--- src/rtl/sequence_pkg.sv ---
// Shared detection-code constants and event-entry sizing used by the scanner
// and the event log.
package sequence_pkg;

    localparam logic [1:0] Z_NONE = 2'b00;
    localparam logic [1:0] Z_RSVD = 2'b01;
    localparam logic [1:0] Z_A    = 2'b10;
    localparam logic [1:0] Z_B    = 2'b11;

    localparam int CODE_W = 2;

    // An event entry is {code, stamp}.
    function automatic int evt_w(input int ts_w);
        return CODE_W + ts_w;
    endfunction

endpackage

--- src/rtl/event_fifo.sv ---
// First-word-fall-through FIFO with simultaneous push/pop, synchronous clear
// and an occupancy level output.
module event_fifo #(
    parameter int DEPTH = 4,
    parameter int WIDTH = 10
) (
    input  logic                       clk,
    input  logic                       rst,
    input  logic                       clr,
    input  logic                       push,
    input  logic                       pop,
    input  logic [WIDTH-1:0]           wdata,
    output logic [WIDTH-1:0]           rdata,
    output logic                       full,
    output logic                       empty,
    output logic [$clog2(DEPTH):0]     level
);

    localparam int AW = $clog2(DEPTH);
    localparam logic [AW:0] DEPTH_L = DEPTH[AW:0];

    logic [WIDTH-1:0] mem [DEPTH];
    logic [AW-1:0]    wptr;
    logic [AW-1:0]    rptr;
    logic [AW:0]      count;
    logic             do_push;
    logic             do_pop;

    assign empty = (count == '0);
    assign full  = (count == DEPTH_L);
    assign level = count;
    assign rdata = mem[rptr];

    // A pop frees the head slot this cycle, so a full FIFO may still accept.
    assign do_pop  = pop && !empty && !clr;
    assign do_push = push && (!full || do_pop) && !clr;

    always_ff @(posedge clk) begin
        if (do_push) begin
            mem[wptr] <= wdata;
        end
    end

    always_ff @(posedge clk or negedge rst) begin
        if (!rst) begin
            wptr  <= '0;
            rptr  <= '0;
            count <= '0;
        end else if (clr) begin
            wptr  <= '0;
            rptr  <= '0;
            count <= '0;
        end else begin
            if (do_push) begin
                wptr <= wptr + 1'b1;
            end
            if (do_pop) begin
                rptr <= rptr + 1'b1;
            end
            if (do_push && !do_pop) begin
                count <= count + 1'b1;
            end else if (do_pop && !do_push) begin
                count <= count - 1'b1;
            end
        end
    end

endmodule

--- src/rtl/sequence_event_log.sv ---
// Logs pattern-A/B detections as time-stamped events in a FIFO, with
// saturating hit counters and sticky overflow / reserved-code flags.
module sequence_event_log
    import sequence_pkg::*;
#(
    parameter int DEPTH = 4,
    parameter int CNT_W = 8,
    parameter int TS_W  = 8
) (
    input  logic                     clk,
    input  logic                     rst,
    input  logic [1:0]               Z,
    input  logic                     clr,
    input  logic                     evt_ready,
    output logic                     evt_valid,
    output logic [1:0]               evt_code,
    output logic [TS_W-1:0]          evt_stamp,
    output logic [CNT_W-1:0]         cnt_a,
    output logic [CNT_W-1:0]         cnt_b,
    output logic [$clog2(DEPTH):0]   level,
    output logic                     ovf,
    output logic                     err
);

    localparam int EW = evt_w(TS_W);

    logic [TS_W-1:0] ts;
    logic            is_evt;
    logic            fifo_full;
    logic            fifo_empty;
    logic            fifo_pop;
    logic [EW-1:0]   head;

    assign is_evt = (Z == Z_A) || (Z == Z_B);

    // Handshake: an event is consumed in any cycle where evt_valid and
    // evt_ready are both high; evt_ready alone while empty does nothing.
    assign fifo_pop  = evt_valid && evt_ready;
    assign evt_valid = !fifo_empty;
    assign evt_code  = head[EW-1 -: CODE_W];
    assign evt_stamp = head[TS_W-1:0];

    event_fifo #(
        .DEPTH (DEPTH),
        .WIDTH (EW)
    ) u_fifo (
        .clk   (clk),
        .rst   (rst),
        .clr   (clr),
        .push  (is_evt),
        .pop   (fifo_pop),
        .wdata ({Z, ts}),
        .rdata (head),
        .full  (fifo_full),
        .empty (fifo_empty),
        .level (level)
    );

    always_ff @(posedge clk or negedge rst) begin
        if (!rst) begin
            ts    <= '0;
            cnt_a <= '0;
            cnt_b <= '0;
            ovf   <= 1'b0;
            err   <= 1'b0;
        end else if (clr) begin
            ts    <= '0;
            cnt_a <= '0;
            cnt_b <= '0;
            ovf   <= 1'b0;
            err   <= 1'b0;
        end else begin
            ts <= ts + 1'b1;
            if ((Z == Z_A) && (cnt_a != '1)) begin
                cnt_a <= cnt_a + 1'b1;
            end
            if ((Z == Z_B) && (cnt_b != '1)) begin
                cnt_b <= cnt_b + 1'b1;
            end
            // Dropped only when full and the head is not leaving this cycle.
            if (is_evt && fifo_full && !fifo_pop) begin
                ovf <= 1'b1;
            end
            if (Z == Z_RSVD) begin
                err <= 1'b1;
            end
        end
    end

endmodule

--- config.mk ---
export PLATFORM = ihp-sg13g2
export DESIGN_NAME = sequence_event_log
export DESIGN_NICKNAME = d
export VERILOG_FILES = /design/src/rtl/sequence_pkg.sv /design/src/rtl/event_fifo.sv /design/src/rtl/sequence_event_log.sv
export SDC_FILE = /design/constraint.sdc
export NUM_CORES = 1
export LEC_CHECK = 0
export ABC_AREA = 1
export ABC_CLOCK_PERIOD_IN_PS = 1000
export BUFFER_PORTS_ARGS = -buffer_cell sg13g2_buf_2
export CORE_ASPECT_RATIO = 1.1
export CORE_UTILIZATION = 55
export DETAILED_ROUTE_END_ITERATION = 6
export HOLD_SLACK_MARGIN = 0.08
export MAX_ROUTING_LAYER = Metal4
export PLACE_DENSITY = 0.78
export RECOVER_POWER = 25
export SETUP_SLACK_MARGIN = 0.4
export SYNTH_ARGS = -nofsm -noshare
export SYNTH_HDL_FRONTEND = slang
export SYNTH_SLANG_ARGS = --single-unit
--- constraint.sdc ---
create_clock -name clk -period 1 [get_ports clk]
set_input_delay 0.1 -clock clk [delete_from_list [all_inputs] [get_ports clk]]
set_output_delay 0.1 -clock clk [all_outputs]
set_load 0.005 [all_outputs]
* Word level (Yosys, flattened, before mapping) *
Memories as Yosys holds them, arrays and structs flattened.
Index checks and enable logic that the tools add are counted.

word-level totals
  register bits = 33
  memory bits (writable) = 40
  input bits = 6
  output and inout port bits = 32
  memories = 1

operators by class
  $add $sub $neg = 7
  equal/unequal tests = 6
  multiplexer cells = 18
  reductions and logical operators = 27

memory list
  name        depth  width  rd ports  clocked after memory_dff  write ports  line              source
  u_fifo.mem  4      10     1         0                         1            event_fifo.sv:22  logic [WIDTH-1:0] mem [DEPTH];

operators by type and width
  kind                                                                count
  8-bit two-way mux                                                   5
  8-bit by 1-bit adder with 8-bit output, second input constant       3
  8-bit != test, second input constant                                2
  2-bit nonzero test                                                  6
  1-bit logical AND                                                   11
  3-bit two-way mux                                                   3
  2-bit two-way mux                                                   4
  1-bit logical NOT                                                   6
  1-bit two-way mux                                                   6
  2-bit by 1-bit adder with 2-bit output, second input constant       2
  2-bit == test, second input constant                                2
  3-bit by 1-bit adder with 3-bit output, second input constant       1
  3-bit == test, second input constant                                1
  3-bit logical NOT                                                   1
  3-bit nonzero test                                                  1
  3-bit by 1-bit subtractor with 3-bit output, second input constant  1
  2-bit by 1-bit == test with 1-bit output, second input constant     1
  1-bit logical OR                                                    2

* Logic depth before layout (Yosys ltp) *
Gate-level depths: netlist of run 1.

  word-level depth = 13
  gate-level depth with buffers = 10
  depth with buffers taken out = 10

* Modules after synthesis *
Synthesis of run 1 repeated with hierarchy kept, for this count alone.

second synthesis, totals
  cells, all modules = 413
  area total of the unflattened synthesis = 6,357.3 µm²

modules (own cells, without submodules)
  module              instances  cells each  area an instance (µm²)  seq. area each (µm²)
  event_fifo          1          251         3,975.0                 2,302.5
  sequence_event_log  1          162         2,382.3                 1,273.7

* Worst setup path before layout of run 1 *
Ideal clock, no wire load.

  path kind = register to register
  start = reg cnt_b[0]
  end = reg cnt_b[6]
  setup time = 0.119 ns
  arrival = 0.825 ns
  slack = 0.056 ns
  cell stages (with the launch flop) = 9
  path buffers = 0
  clock period less this slack = 0.944 ns
  cell sequence = dfrbpq_1 > nand3_1 > nor2b_2 > nand2_2 > nor2b_2 > and2_1 > nand2_2 > nor2_1 > nor2_1

on the way
  cells in the longest elaborated chain, start to end = 3
  elaborated cells between the ends (all ways) = 6
  classes of those cells = add/sub (1); eq/ne (1); mux (2); reduce/logical (2)

RTL lines
  element                                                                  line                                                source
  from (decl)                                                              sequence_event_log.sv:19                            output logic [CNT_W-1:0] cnt_b,
  from (signal assigned)                                                   sequence_event_log.sv:78                            cnt_b <= cnt_b + 1'b1;
  8-bit by 1-bit adder with 8-bit output or 8-bit != test (tied branches)  sequence_event_log.sv:78, sequence_event_log.sv:77
  8-bit two-way mux or 1-bit logical AND (tied branches)                   sequence_event_log.sv:77                            if ((Z == Z_B) && (cnt_b != '1)) begin
  8-bit two-way mux or 2-bit nonzero test (tied branches)                  -

Parallel ways exist; a longest one is shown, timed or not. The select of a mux whose other input is x is not followed.
A chain may end at the register's enable or synchronous reset.

* Final worst setup path of run 1 *
  start = reg cnt_b[1]
  end = reg cnt_b[3]

Same word-level chain as after synthesis.

==> impl_metrics.csv, run 1 <==
group,metric,value,unit
status,outcome,"finished with violations",
status,violations,"fanout limit, setup timing",
sta,tns,-1.40,ns
final_layout,diodes,0,
routing,num_vias,3627,
final_layout,area_delta_synth_final,47.4,%
setup_path,cp.required,1.20,ns
sta,hold-worst-slack,0.101,ns
routing,wl_metal4,1.31,mm
grt,grt_pass1_vias,3418,
routing,ant_nets,0,
clocking,cts_inserted_buffers,17,
floorplanning,rows,29,
placement,port_buffers,37,
sta,finClkSkew,0.00424,ns
grt,grt_pass1_wl,21.4,mm
synth,yosysSeqAreaShare,0.565,
sta,max_freq,885,MHz
floorplanning,dieArea,20200,µm²
routing,drt-metal2-wl,8.27,mm
clocking,cts_tree,"built",
setup_path,crit_arrival,1.33,ns
sta,drv_fanout,1,
setup_path,path_class,"reg2reg",
sta,fin_ws,-0.130,ns
routing,drcViolationCount,0,
floorplanning,tap_cells,0,
synth,ys_types,27,
sta,slew_headroom,0.902,
grt,grt.total_usage,0.128,
clocking,clock_path_buffers,2,
synth,synth_area,6320,µm²
final_layout,fill_cells,344,
synth,synth_area_per_cell,16.0,µm²
routing,drt-total-wl,15.0,mm
clocking,cts.sinks,73,
placement,place_congestion,0.622,
floorplanning,start_util,0.567,
placement,dp_hpwl,8.17,mm
sta,hold_viol_final,0,
synth,ys_ff_latch,73,
routing,first_iter_violations,318,
routing,first_pass_iters,4,
sta,layout_min_cycle_time,1.13,ns
sta,worst_pin_slew,0.246,ns
floorplanning,core,11200,µm²
power_and_ir_drop,peakVddDrop,15.1,mV
setup_path,cp-end-kind,"register",
grt,grt_max_degree,17,
power_and_ir_drop,powerDensity,887,nW/µm²
min_path,min_path_type,"in2reg",
final_layout,finalNetCount,617,
synth,yosysWarnings,1,
clocking,cts_root_buffer,"buf_4",
floorplanning,die_x,137,µm
synth,postSynthCellCount,396,
routing,routedWlPerCell,24.1,µm
clocking,clk_pin_slew,0.03,ns
clocking,insertion_delay,0.33,ns
final_layout,drive_above_1_share,0.381,
grt,grt_overflow,0,
sta,rsz0062_at_grt,"true",
floorplanning,die_y,147,µm
floorplanning,top_level_ports,38,
setup_path,path_max_fanout,3,
sta,setup_viol_count_final,28,
clocking,h-tree-depth,4,
setup_path,cp-start-kind,"register",
job,maxCapViolCount,0,
sta,finalMaxSlewViolations,0,
power_and_ir_drop,power,8.27,mW
grt,antenna_found_initial,0,
sta,finalCritPeriodShare,1.13,
routing,viasPerCell,5.81,
power_and_ir_drop,leakagePower,211,nW
routing,metal3_length,5.43,mm
## timing repair
item	4_1_cts	5_1_grt
hold endpoints to repair	13	0
setup endpoints to repair	101	103
setup buffers	56	34
hold buffers	5	0
pin swaps	43	48
gates resized for setup	95	73
## routing by layer
metal	up-vias	share of wire	global-route usage
Metal4	0	0.088	0.000936
Metal5	-	0	-
Metal1	1768	-	-
Metal3	185	0.36	0.120
Metal2	1674	0.55	0.266
## state kept, by name (all words and copies together), names as in the netlist
name / flops
ts: 8
cnt_a: 8
cnt_b: 8
u_fifo.rptr: 2
u_fifo.level: 3
u_fifo.wptr: 2
err: 1
ovf: 1
u_fifo.mem: 40
## synth_stat cells, drive strengths merged
library cell,count,area (µm²)
inv,30,172
nand2,107,824
nor2b,8,87.1
nand2b,6,59.9
nor2,34,261
and2,2,18.1
nor3,14,142
tiehi,1,7.26
a21oi,32,290
nand3,17,154
buf,14,158
dfrbpq,73,3580
xnor2,3,43.5
a22oi,10,108
xor2,2,29.0
o21ai,42,381
and3,1,12.7
## cells in the final DEF, fill, tap and decap left out, types with 2 or more instances in the layout
master         instances
buf_8                 50
tiehi                 40
xnor2_1                3
nor2b_1                3
a22oi_1               10
buf_2                 53
inv_2                  4
nor2_1                14
a21oi_2               12
inv_4                  6
dlygate4sd3_1          4
a21oi_1               20
buf_1                 86
nand2_2               44
nand3_1               17
dfrbpq_1              46
and2_1                 2
nand2b_1               5
nor2_2                20
dfrbpq_2              27
nor2b_2                5
nand2_1               63
inv_1                 26
o21ai_1               42
nor3_2                13
xor2_1                 2
## through the flow
step | area, µm² | util | std cells | worst slack [ns]
floorplan | 6720 | - | 435 | 0.101
global placement | 7190 | 0.645 | 497 | 0.0577
detailed placement | 7190 | 0.645 | 497 | -0.0178
CTS | 8720 | 0.782 | 590 | -0.0940
global route | 9320 | 0.836 | 624 | -0.212
finish | 9320 | 0.836 | 624 | -0.130
## area by class of cell
class / instances / area [µm²] / area share
clock inverter: 7 / 38.1 / 0.00409
clock buffer: 25 / 450 / 0.0483
multi-input combinational: 278 / 2730 / 0.293
sequential: 73 / 3630 / 0.389
inverter: 30 / 216 / 0.0232
tie: 40 / 290 / 0.0311
timing repair buffer: 171 / 1970 / 0.212
## kinds of logic after synthesis
family,after synthesis,share of synthesized area
flops,73,0.565
simple gates,189,0.246
other cells,1,0.00115
xor+xnor,5,0.0115
compound gates,84,0.123
buf+inv,44,0.0522
## final timing paths
path                                        from                to  slack [ns]  cells after the start
max in group asynchronous                    rst               ovf        0.46                      2
worst max register to register          cnt_b[1]          cnt_b[3]       -0.13                      9
min in group asynchronous                    rst          cnt_b[7]        0.16                      2
worst min-delay path                   evt_ready    u_fifo.rptr[0]        0.10                      4
worst min register to register  u_fifo.mem[2][9]  u_fifo.mem[2][9]        0.29                      1
worst max-delay path                    cnt_b[1]          cnt_b[3]       -0.13                      9
## where the power goes
part	internal [mW]	switching (mW)
sequential	4.35	0.123
combinational	0.841	0.810
clock	1.31	0.831
total	6.50	1.76
## worst max-delay path, stage by stage, from the launching register on
cell and delay, ns:
dfrbpq_2 0.21, nand3_1 0.14, nor2b_2 0.10, nand2_2 0.07, nor2b_2 0.09, nand2_2 0.08
buf_1 0.08, nand3_1 0.06, nand2_1 0.10, nor2_1 0.09
Note: power is estimated with default switching activity, not from simulation.
==> run 2: changes to the inputs <==
--- a/config.mk
+++ b/config.mk
@@ -6,14 +6,16 @@
 export NUM_CORES = 1
 export LEC_CHECK = 0
 export ABC_AREA = 1
-export ABC_CLOCK_PERIOD_IN_PS = 1000
+export ABC_CLOCK_PERIOD_IN_PS = 1300
 export BUFFER_PORTS_ARGS = -buffer_cell sg13g2_buf_2
+export CELL_PAD_IN_SITES_DETAIL_PLACEMENT = 0
+export CELL_PAD_IN_SITES_GLOBAL_PLACEMENT = 1
 export CORE_ASPECT_RATIO = 1.1
-export CORE_UTILIZATION = 55
+export CORE_UTILIZATION = 50
 export DETAILED_ROUTE_END_ITERATION = 6
 export HOLD_SLACK_MARGIN = 0.08
 export MAX_ROUTING_LAYER = Metal4
-export PLACE_DENSITY = 0.78
+export PLACE_DENSITY_LB_ADDON = 0.1
 export RECOVER_POWER = 25
 export SETUP_SLACK_MARGIN = 0.4
 export SYNTH_ARGS = -nofsm -noshare
==> constraint.sdc (replaced) <==
create_clock -name clk -period 1.3 [get_ports clk]
set_input_delay 0.13 -clock clk [delete_from_list [all_inputs] [get_ports clk]]
set_output_delay 0.13 -clock clk [all_outputs]
set_load 0.005 [all_outputs]
==> run 2 against run 1 <==
Effect of this change: the flow finishes with violations (fanout limit); total power fell by 26%; highest routed layer unchanged; hold slack improved by 0.0093 ns; setup slack improved by 0.31 ns; critical path depth fell by 4; utilization fell by 12 points.
==> impl_metrics.csv, run 2 (synthesized netlist as in run 1, its figures left out) <==
group,metric,value,unit
placement,dp_hpwl,7.70,mm
clocking,postCtsHoldBufs,4,
sta,worst_pin_slew,0.230,ns
clocking,h-tree-depth,4,
setup_path,cp.required,1.17,ns
final_layout,drive_above_1_share,0.295,
setup_path,cp_slowest_cell,"dfrbpq_2",
sta,finClkSkew,0.00459,ns
floorplanning,die_y,153,µm
setup_path,cp-end-kind,"output port",
sta,tns,0,ns
sta,hold-worst-slack,0.111,ns
final_layout,finish.utilization,0.717,
routing,drt-total-wl,11.9,mm
grt,grt_pass1_wl,18.8,mm
clocking,cts.sinks,73,
power_and_ir_drop,power,6.12,mW
sta,setup_viol_count_final,0,
final_layout,mostFrequentLayoutCells,"nand2_1, buf_1, dfrbpq_1",
sta,slew_headroom,0.908,
status,violations,"fanout limit",
sta,max_freq,894,MHz
sta,finalCritPeriodShare,0.860,
placement,dpl_worst_slack,0.217,ns
final_layout,area_delta_synth_final,36.9,%
setup_path,path_max_fanout,8,
sta,fin_ws,0.182,ns
power_and_ir_drop,powerDensity,706,nW/µm²
sta,rsz0062_at_grt,"true",
grt,grt.total_usage,0.106,
status,outcome,"finished with violations",
final_layout,fill_cells,563,
grt,grt_pass1_vias,3131,
final_layout,largest_register,"u_fifo.mem",
placement,port_buffers,37,
final_layout,largest_register_ffs,40,
routing,routedWlPerCell,20.4,µm
final_layout,finalNetCount,581,
routing,num_vias,3165,
sta,finalMaxSlewViolations,0,
clocking,cts_root_buffer,"buf_4",
setup_path,cp-start-kind,"register",
final_layout,diodes,0,
setup_path,crit_family,"buffers and inverters",
floorplanning,top_level_ports,38,
setup_path,cp_cell_sequence,"buf_8, buf_16, a21oi_2, a22oi_1, buf_2",
power_and_ir_drop,leakagePower,275,nW
grt,grt_max_degree,17,
setup_path,path_class,"reg2out",
sta,drv_fanout,1,
routing,first_iter_violations,140,
routing,drcViolationCount,0,
routing,ant_nets,0,
clocking,cts_inserted_buffers,17,
placement,place_area,7020,µm²
clocking,insertion_delay,0.34,ns
floorplanning,rows,30,
floorplanning,tap_cells,0,
final_layout,final_cells,586,
min_path,min_path_type,"in2reg",
placement,dp.cells,486,
floorplanning,die_x,142,µm
routing,viasPerCell,5.40,
placement,place_congestion,0.620,
floorplanning,dieArea,21800,µm²
clocking,cts_tree,"built",
setup_path,crit_buf_inv,3,
setup_path,slowest_delay,0.23,ns
grt,antenna_found_initial,0,
final_layout,final_area,8660,µm²
final_layout,final_common_cell,"nand2_1",
floorplanning,start_util,0.523,
job,maxCapViolCount,0,
grt,grt_overflow,0,
sta,hold_viol_final,0,
power_and_ir_drop,peakVddDrop,9.93,mV
clocking,clk_pin_slew,0.03,ns
clocking,clock_path_buffers,2,
setup_path,crit_arrival,0.99,ns
floorplanning,core,12100,µm²
routing,first_pass_iters,4,
sta,layout_min_cycle_time,1.12,ns
## run 2: per-layer routing
metal	vias up	track usage	wire (µm)	part of all wire
Metal5	-	-	0	0
Metal4	0	0	248	0.021
Metal3	68	0.110	4580	0.38
Metal2	1404	0.208	7110	0.60
Metal1	1693	-	-	-
## run 2: where the power goes
group	switching, mW	internal [mW]
combinational	0.527	0.526
clock	0.630	0.995
sequential	0.0974	3.34
## run 2: worst paths after layout
kind	startpoint	slack [ns]	depth (start not counted)	end
max reg2reg	u_fifo.level[1]	0.21	9	u_fifo.mem[2][0]
min reg2reg	ts[0]	0.27	1	ts[0]
max in group asynchronous	rst	0.58	3	u_fifo.level[1]
min	Z[0]	0.11	3	u_fifo.mem[0][8]
min in group asynchronous	rst	0.42	2	cnt_a[5]
max	u_fifo.rptr[0]	0.18	5	evt_stamp[7]
## run 2: worst reg2reg max path, delay by kind of cell (launching register included)
family,cells,stage delay [ns]
AO/OA/AOI/OAI,1,0.10
AND/OR/NAND/NOR,5,0.37
buffers and inverters,3,0.28
flip-flops,1,0.19
## run 2: layout make-up
cell class	instances	area [µm²]	area share
sequential	73	3600	0.415
multi-input combinational	278	2580	0.298
timing repair buffer	135	1520	0.176
clock buffer	23	435	0.0503
tie	40	290	0.0335
inverter	30	194	0.0224
clock inverter	7	38.1	0.00440
## run 2: timing repair
item | in CTS | in global routing
gates resized for setup | 56 | 56
setup buffers | 49 | 17
hold endpoints to repair | 7 | 1
setup endpoints to repair | 69 | 79
pin swaps | 22 | 25
==> run 3: changes to the inputs <==
--- a/config.mk
+++ b/config.mk
@@ -11,6 +11,7 @@
 export CELL_PAD_IN_SITES_DETAIL_PLACEMENT = 0
 export CELL_PAD_IN_SITES_GLOBAL_PLACEMENT = 1
 export CORE_ASPECT_RATIO = 1.1
+export CORE_MARGIN = 20
 export CORE_UTILIZATION = 50
 export DETAILED_ROUTE_END_ITERATION = 6
 export HOLD_SLACK_MARGIN = 0.08
==> run 3 against run 2 <==
Effect of this change: the flow still finishes with violations (fanout limit); via count increased by 0.47%; utilization is 0.74 points higher; sequential power barely moved; register-to-register slack better by 0.03 ns; flip-flop and latch count unchanged; count of clock-buffer cells in the layout increased by 2; cell count up 2.7%; total power grew 0.76%; combinational power rose by 4%; non-clock buffer count rose by 14.
==> impl_metrics.csv, run 3 (synthesized netlist as in run 1, its figures left out) <==
group,metric,value,unit
setup_path,cp-end-kind,"output port",
final_layout,mostFrequentLayoutCells,"buf_1, nand2_1, dfrbpq_1",
final_layout,drive_above_1_share,0.299,
routing,viasPerCell,5.28,
grt,grt.total_usage,0.105,
job,maxCapViolCount,0,
clocking,clk_pin_slew,0.03,ns
sta,max_freq,888,MHz
placement,place_congestion,0.634,
sta,slew_headroom,0.903,
status,violations,"fanout limit",
status,outcome,"finished with violations",
clocking,h-tree-depth,4,
setup_path,cp_slowest_cell,"dfrbpq_2",
clocking,cts_tree,"built",
sta,hold-worst-slack,0.116,ns
setup_path,crit_arrival,1.00,ns
routing,ant_nets,0,
setup_path,cp.required,1.17,ns
routing,drt-metal2-wl,7.12,mm
sta,finClkSkew,0.00499,ns
final_layout,finalNetCount,595,
floorplanning,die_x,147,µm
grt,grt_max_degree,17,
sta,layout_min_cycle_time,1.13,ns
final_layout,final_cells,602,
clocking,cts_inserted_buffers,17,
setup_path,path_class,"reg2out",
floorplanning,start_util,0.521,
sta,rsz0062_at_grt,"true",
setup_path,slowest_delay,0.24,ns
setup_path,cp-start-kind,"register",
routing,top_layer,"Metal4",
clocking,cts_root_buffer,"buf_4",
sta,finalMaxSlewViolations,0,
placement,dp_hpwl,8.20,mm
sta,finalCritPeriodShare,0.866,
final_layout,diodes,0,
sta,hold_viol_final,0,
floorplanning,dieArea,23300,µm²
placement,port_buffers,37,
routing,first_iter_violations,174,
floorplanning,tap_cells,0,
final_layout,finish.utilization,0.724,
final_layout,largest_register_ffs,40,
grt,grt_overflow,0,
grt,grt_pass1_vias,3237,
floorplanning,core,12100,µm²
grt,antenna_found_initial,0,
clocking,cts.sinks,73,
power_and_ir_drop,power,6.16,mW
final_layout,largest_register,"u_fifo.mem",
sta,drv_fanout,1,
routing,drt-total-wl,12.5,mm
routing,first_pass_iters,4,
min_path,min_path_type,"in2reg",
final_layout,area_delta_synth_final,39.0,%
routing,wl_metal4,359,µm
routing,num_vias,3180,
clocking,insertion_delay,0.33,ns
floorplanning,die_y,158,µm
clocking,clock_path_buffers,2,
routing,metal3_length,5.03,mm
power_and_ir_drop,powerDensity,701,nW/µm²
placement,dp.cells,486,
power_and_ir_drop,leakagePower,269,nW
setup_path,path_max_fanout,6,
routing,routedWlPerCell,20.8,µm
routing,drcViolationCount,0,
sta,setup_viol_count_final,0,
setup_path,crit_buf_inv,3,
setup_path,cp_cell_sequence,"inv_4, buf_8, nand2_2, a22oi_1, buf_2",
sta,tns,0,ns
power_and_ir_drop,peakVddDrop,7.59,mV
setup_path,crit_family,"buffers and inverters",
final_layout,final_common_cell,"buf_1",
floorplanning,rows,30,
sta,worst_pin_slew,0.243,ns
setup_path,rrSetupSlack,0.24,ns
grt,grt_pass1_wl,19.6,mm
floorplanning,top_level_ports,38,
[run 3: cell count changes in the layout (fill, tap and decap cells not counted), moves of 3 or more]
cell / before / now
buf_8: 34 / 37
nand2_2: 30 / 41
dlygate4sd3_1: 3 / 6
buf_1: 66 / 81
nand2_1: 77 / 66
[run 3: path summary, 6_finish.rpt]
kind	end	depth (start not counted)	from
worst max-delay path	evt_code[0]	5	u_fifo.rptr[0]
worst min-delay path	u_fifo.rptr[1]	5	evt_ready
worst max register to register	u_fifo.wptr[0]	11	u_fifo.level[0]
worst min register to register	u_fifo.mem[1][9]	1	u_fifo.mem[1][9]
max in group asynchronous	ts[3]	3	rst
min in group asynchronous	cnt_b[2]	2	rst
[run 3: area by class of cell]
class	count	area, µm²
tie cells	40	290
inverters	30	192
clock buffers	25	450
flip-flops and latches	73	3600
clock inverters	7	38.1
multi-input cells	278	2610
repair buffers	149	1610
fillers	560	3350
[run 3: where the power goes]
part / switching, mW / internal, mW / total [mW]
clock network: 0.621 / 1.01 / 1.63
registers: 0.0992 / 3.34 / 3.44
logic: 0.543 / 0.547 / 1.09
[run 3: metal layers]
metal | vias to the layer above | track usage
Metal5 | - | -
Metal4 | 0 | 0.000615
Metal3 | 66 | 0.109
Metal2 | 1397 | 0.204
Metal1 | 1717 | -
[run 3: through the flow]
stage / worst slack (ns) / cell area, µm²
2_1_floorplan: 0.395 / 6630
3_3_place_gp: 0.265 / 7010
3_5_place_dp: 0.195 / 7010
4_1_cts: 0.174 / 8350
5_1_grt: 0.0924 / 8790
6_report: 0.174 / 8790
[run 3: worst min-delay path: stages]
cell and delay [ns]:
buf_2 0.07, nand2_2 0.05, nor2_2 0.04, o21ai_1 0.08
a21oi_1 0.04
[run 3: timing repair]
item / CTS / global route
pin swaps: 24 / 20
setup buffers: 61 / 17
resized for setup: 73 / 55
endpoints found under the hold margin: 9 / 0
hold buffers: 6 / 0
setup endpoints to repair: 66 / 80
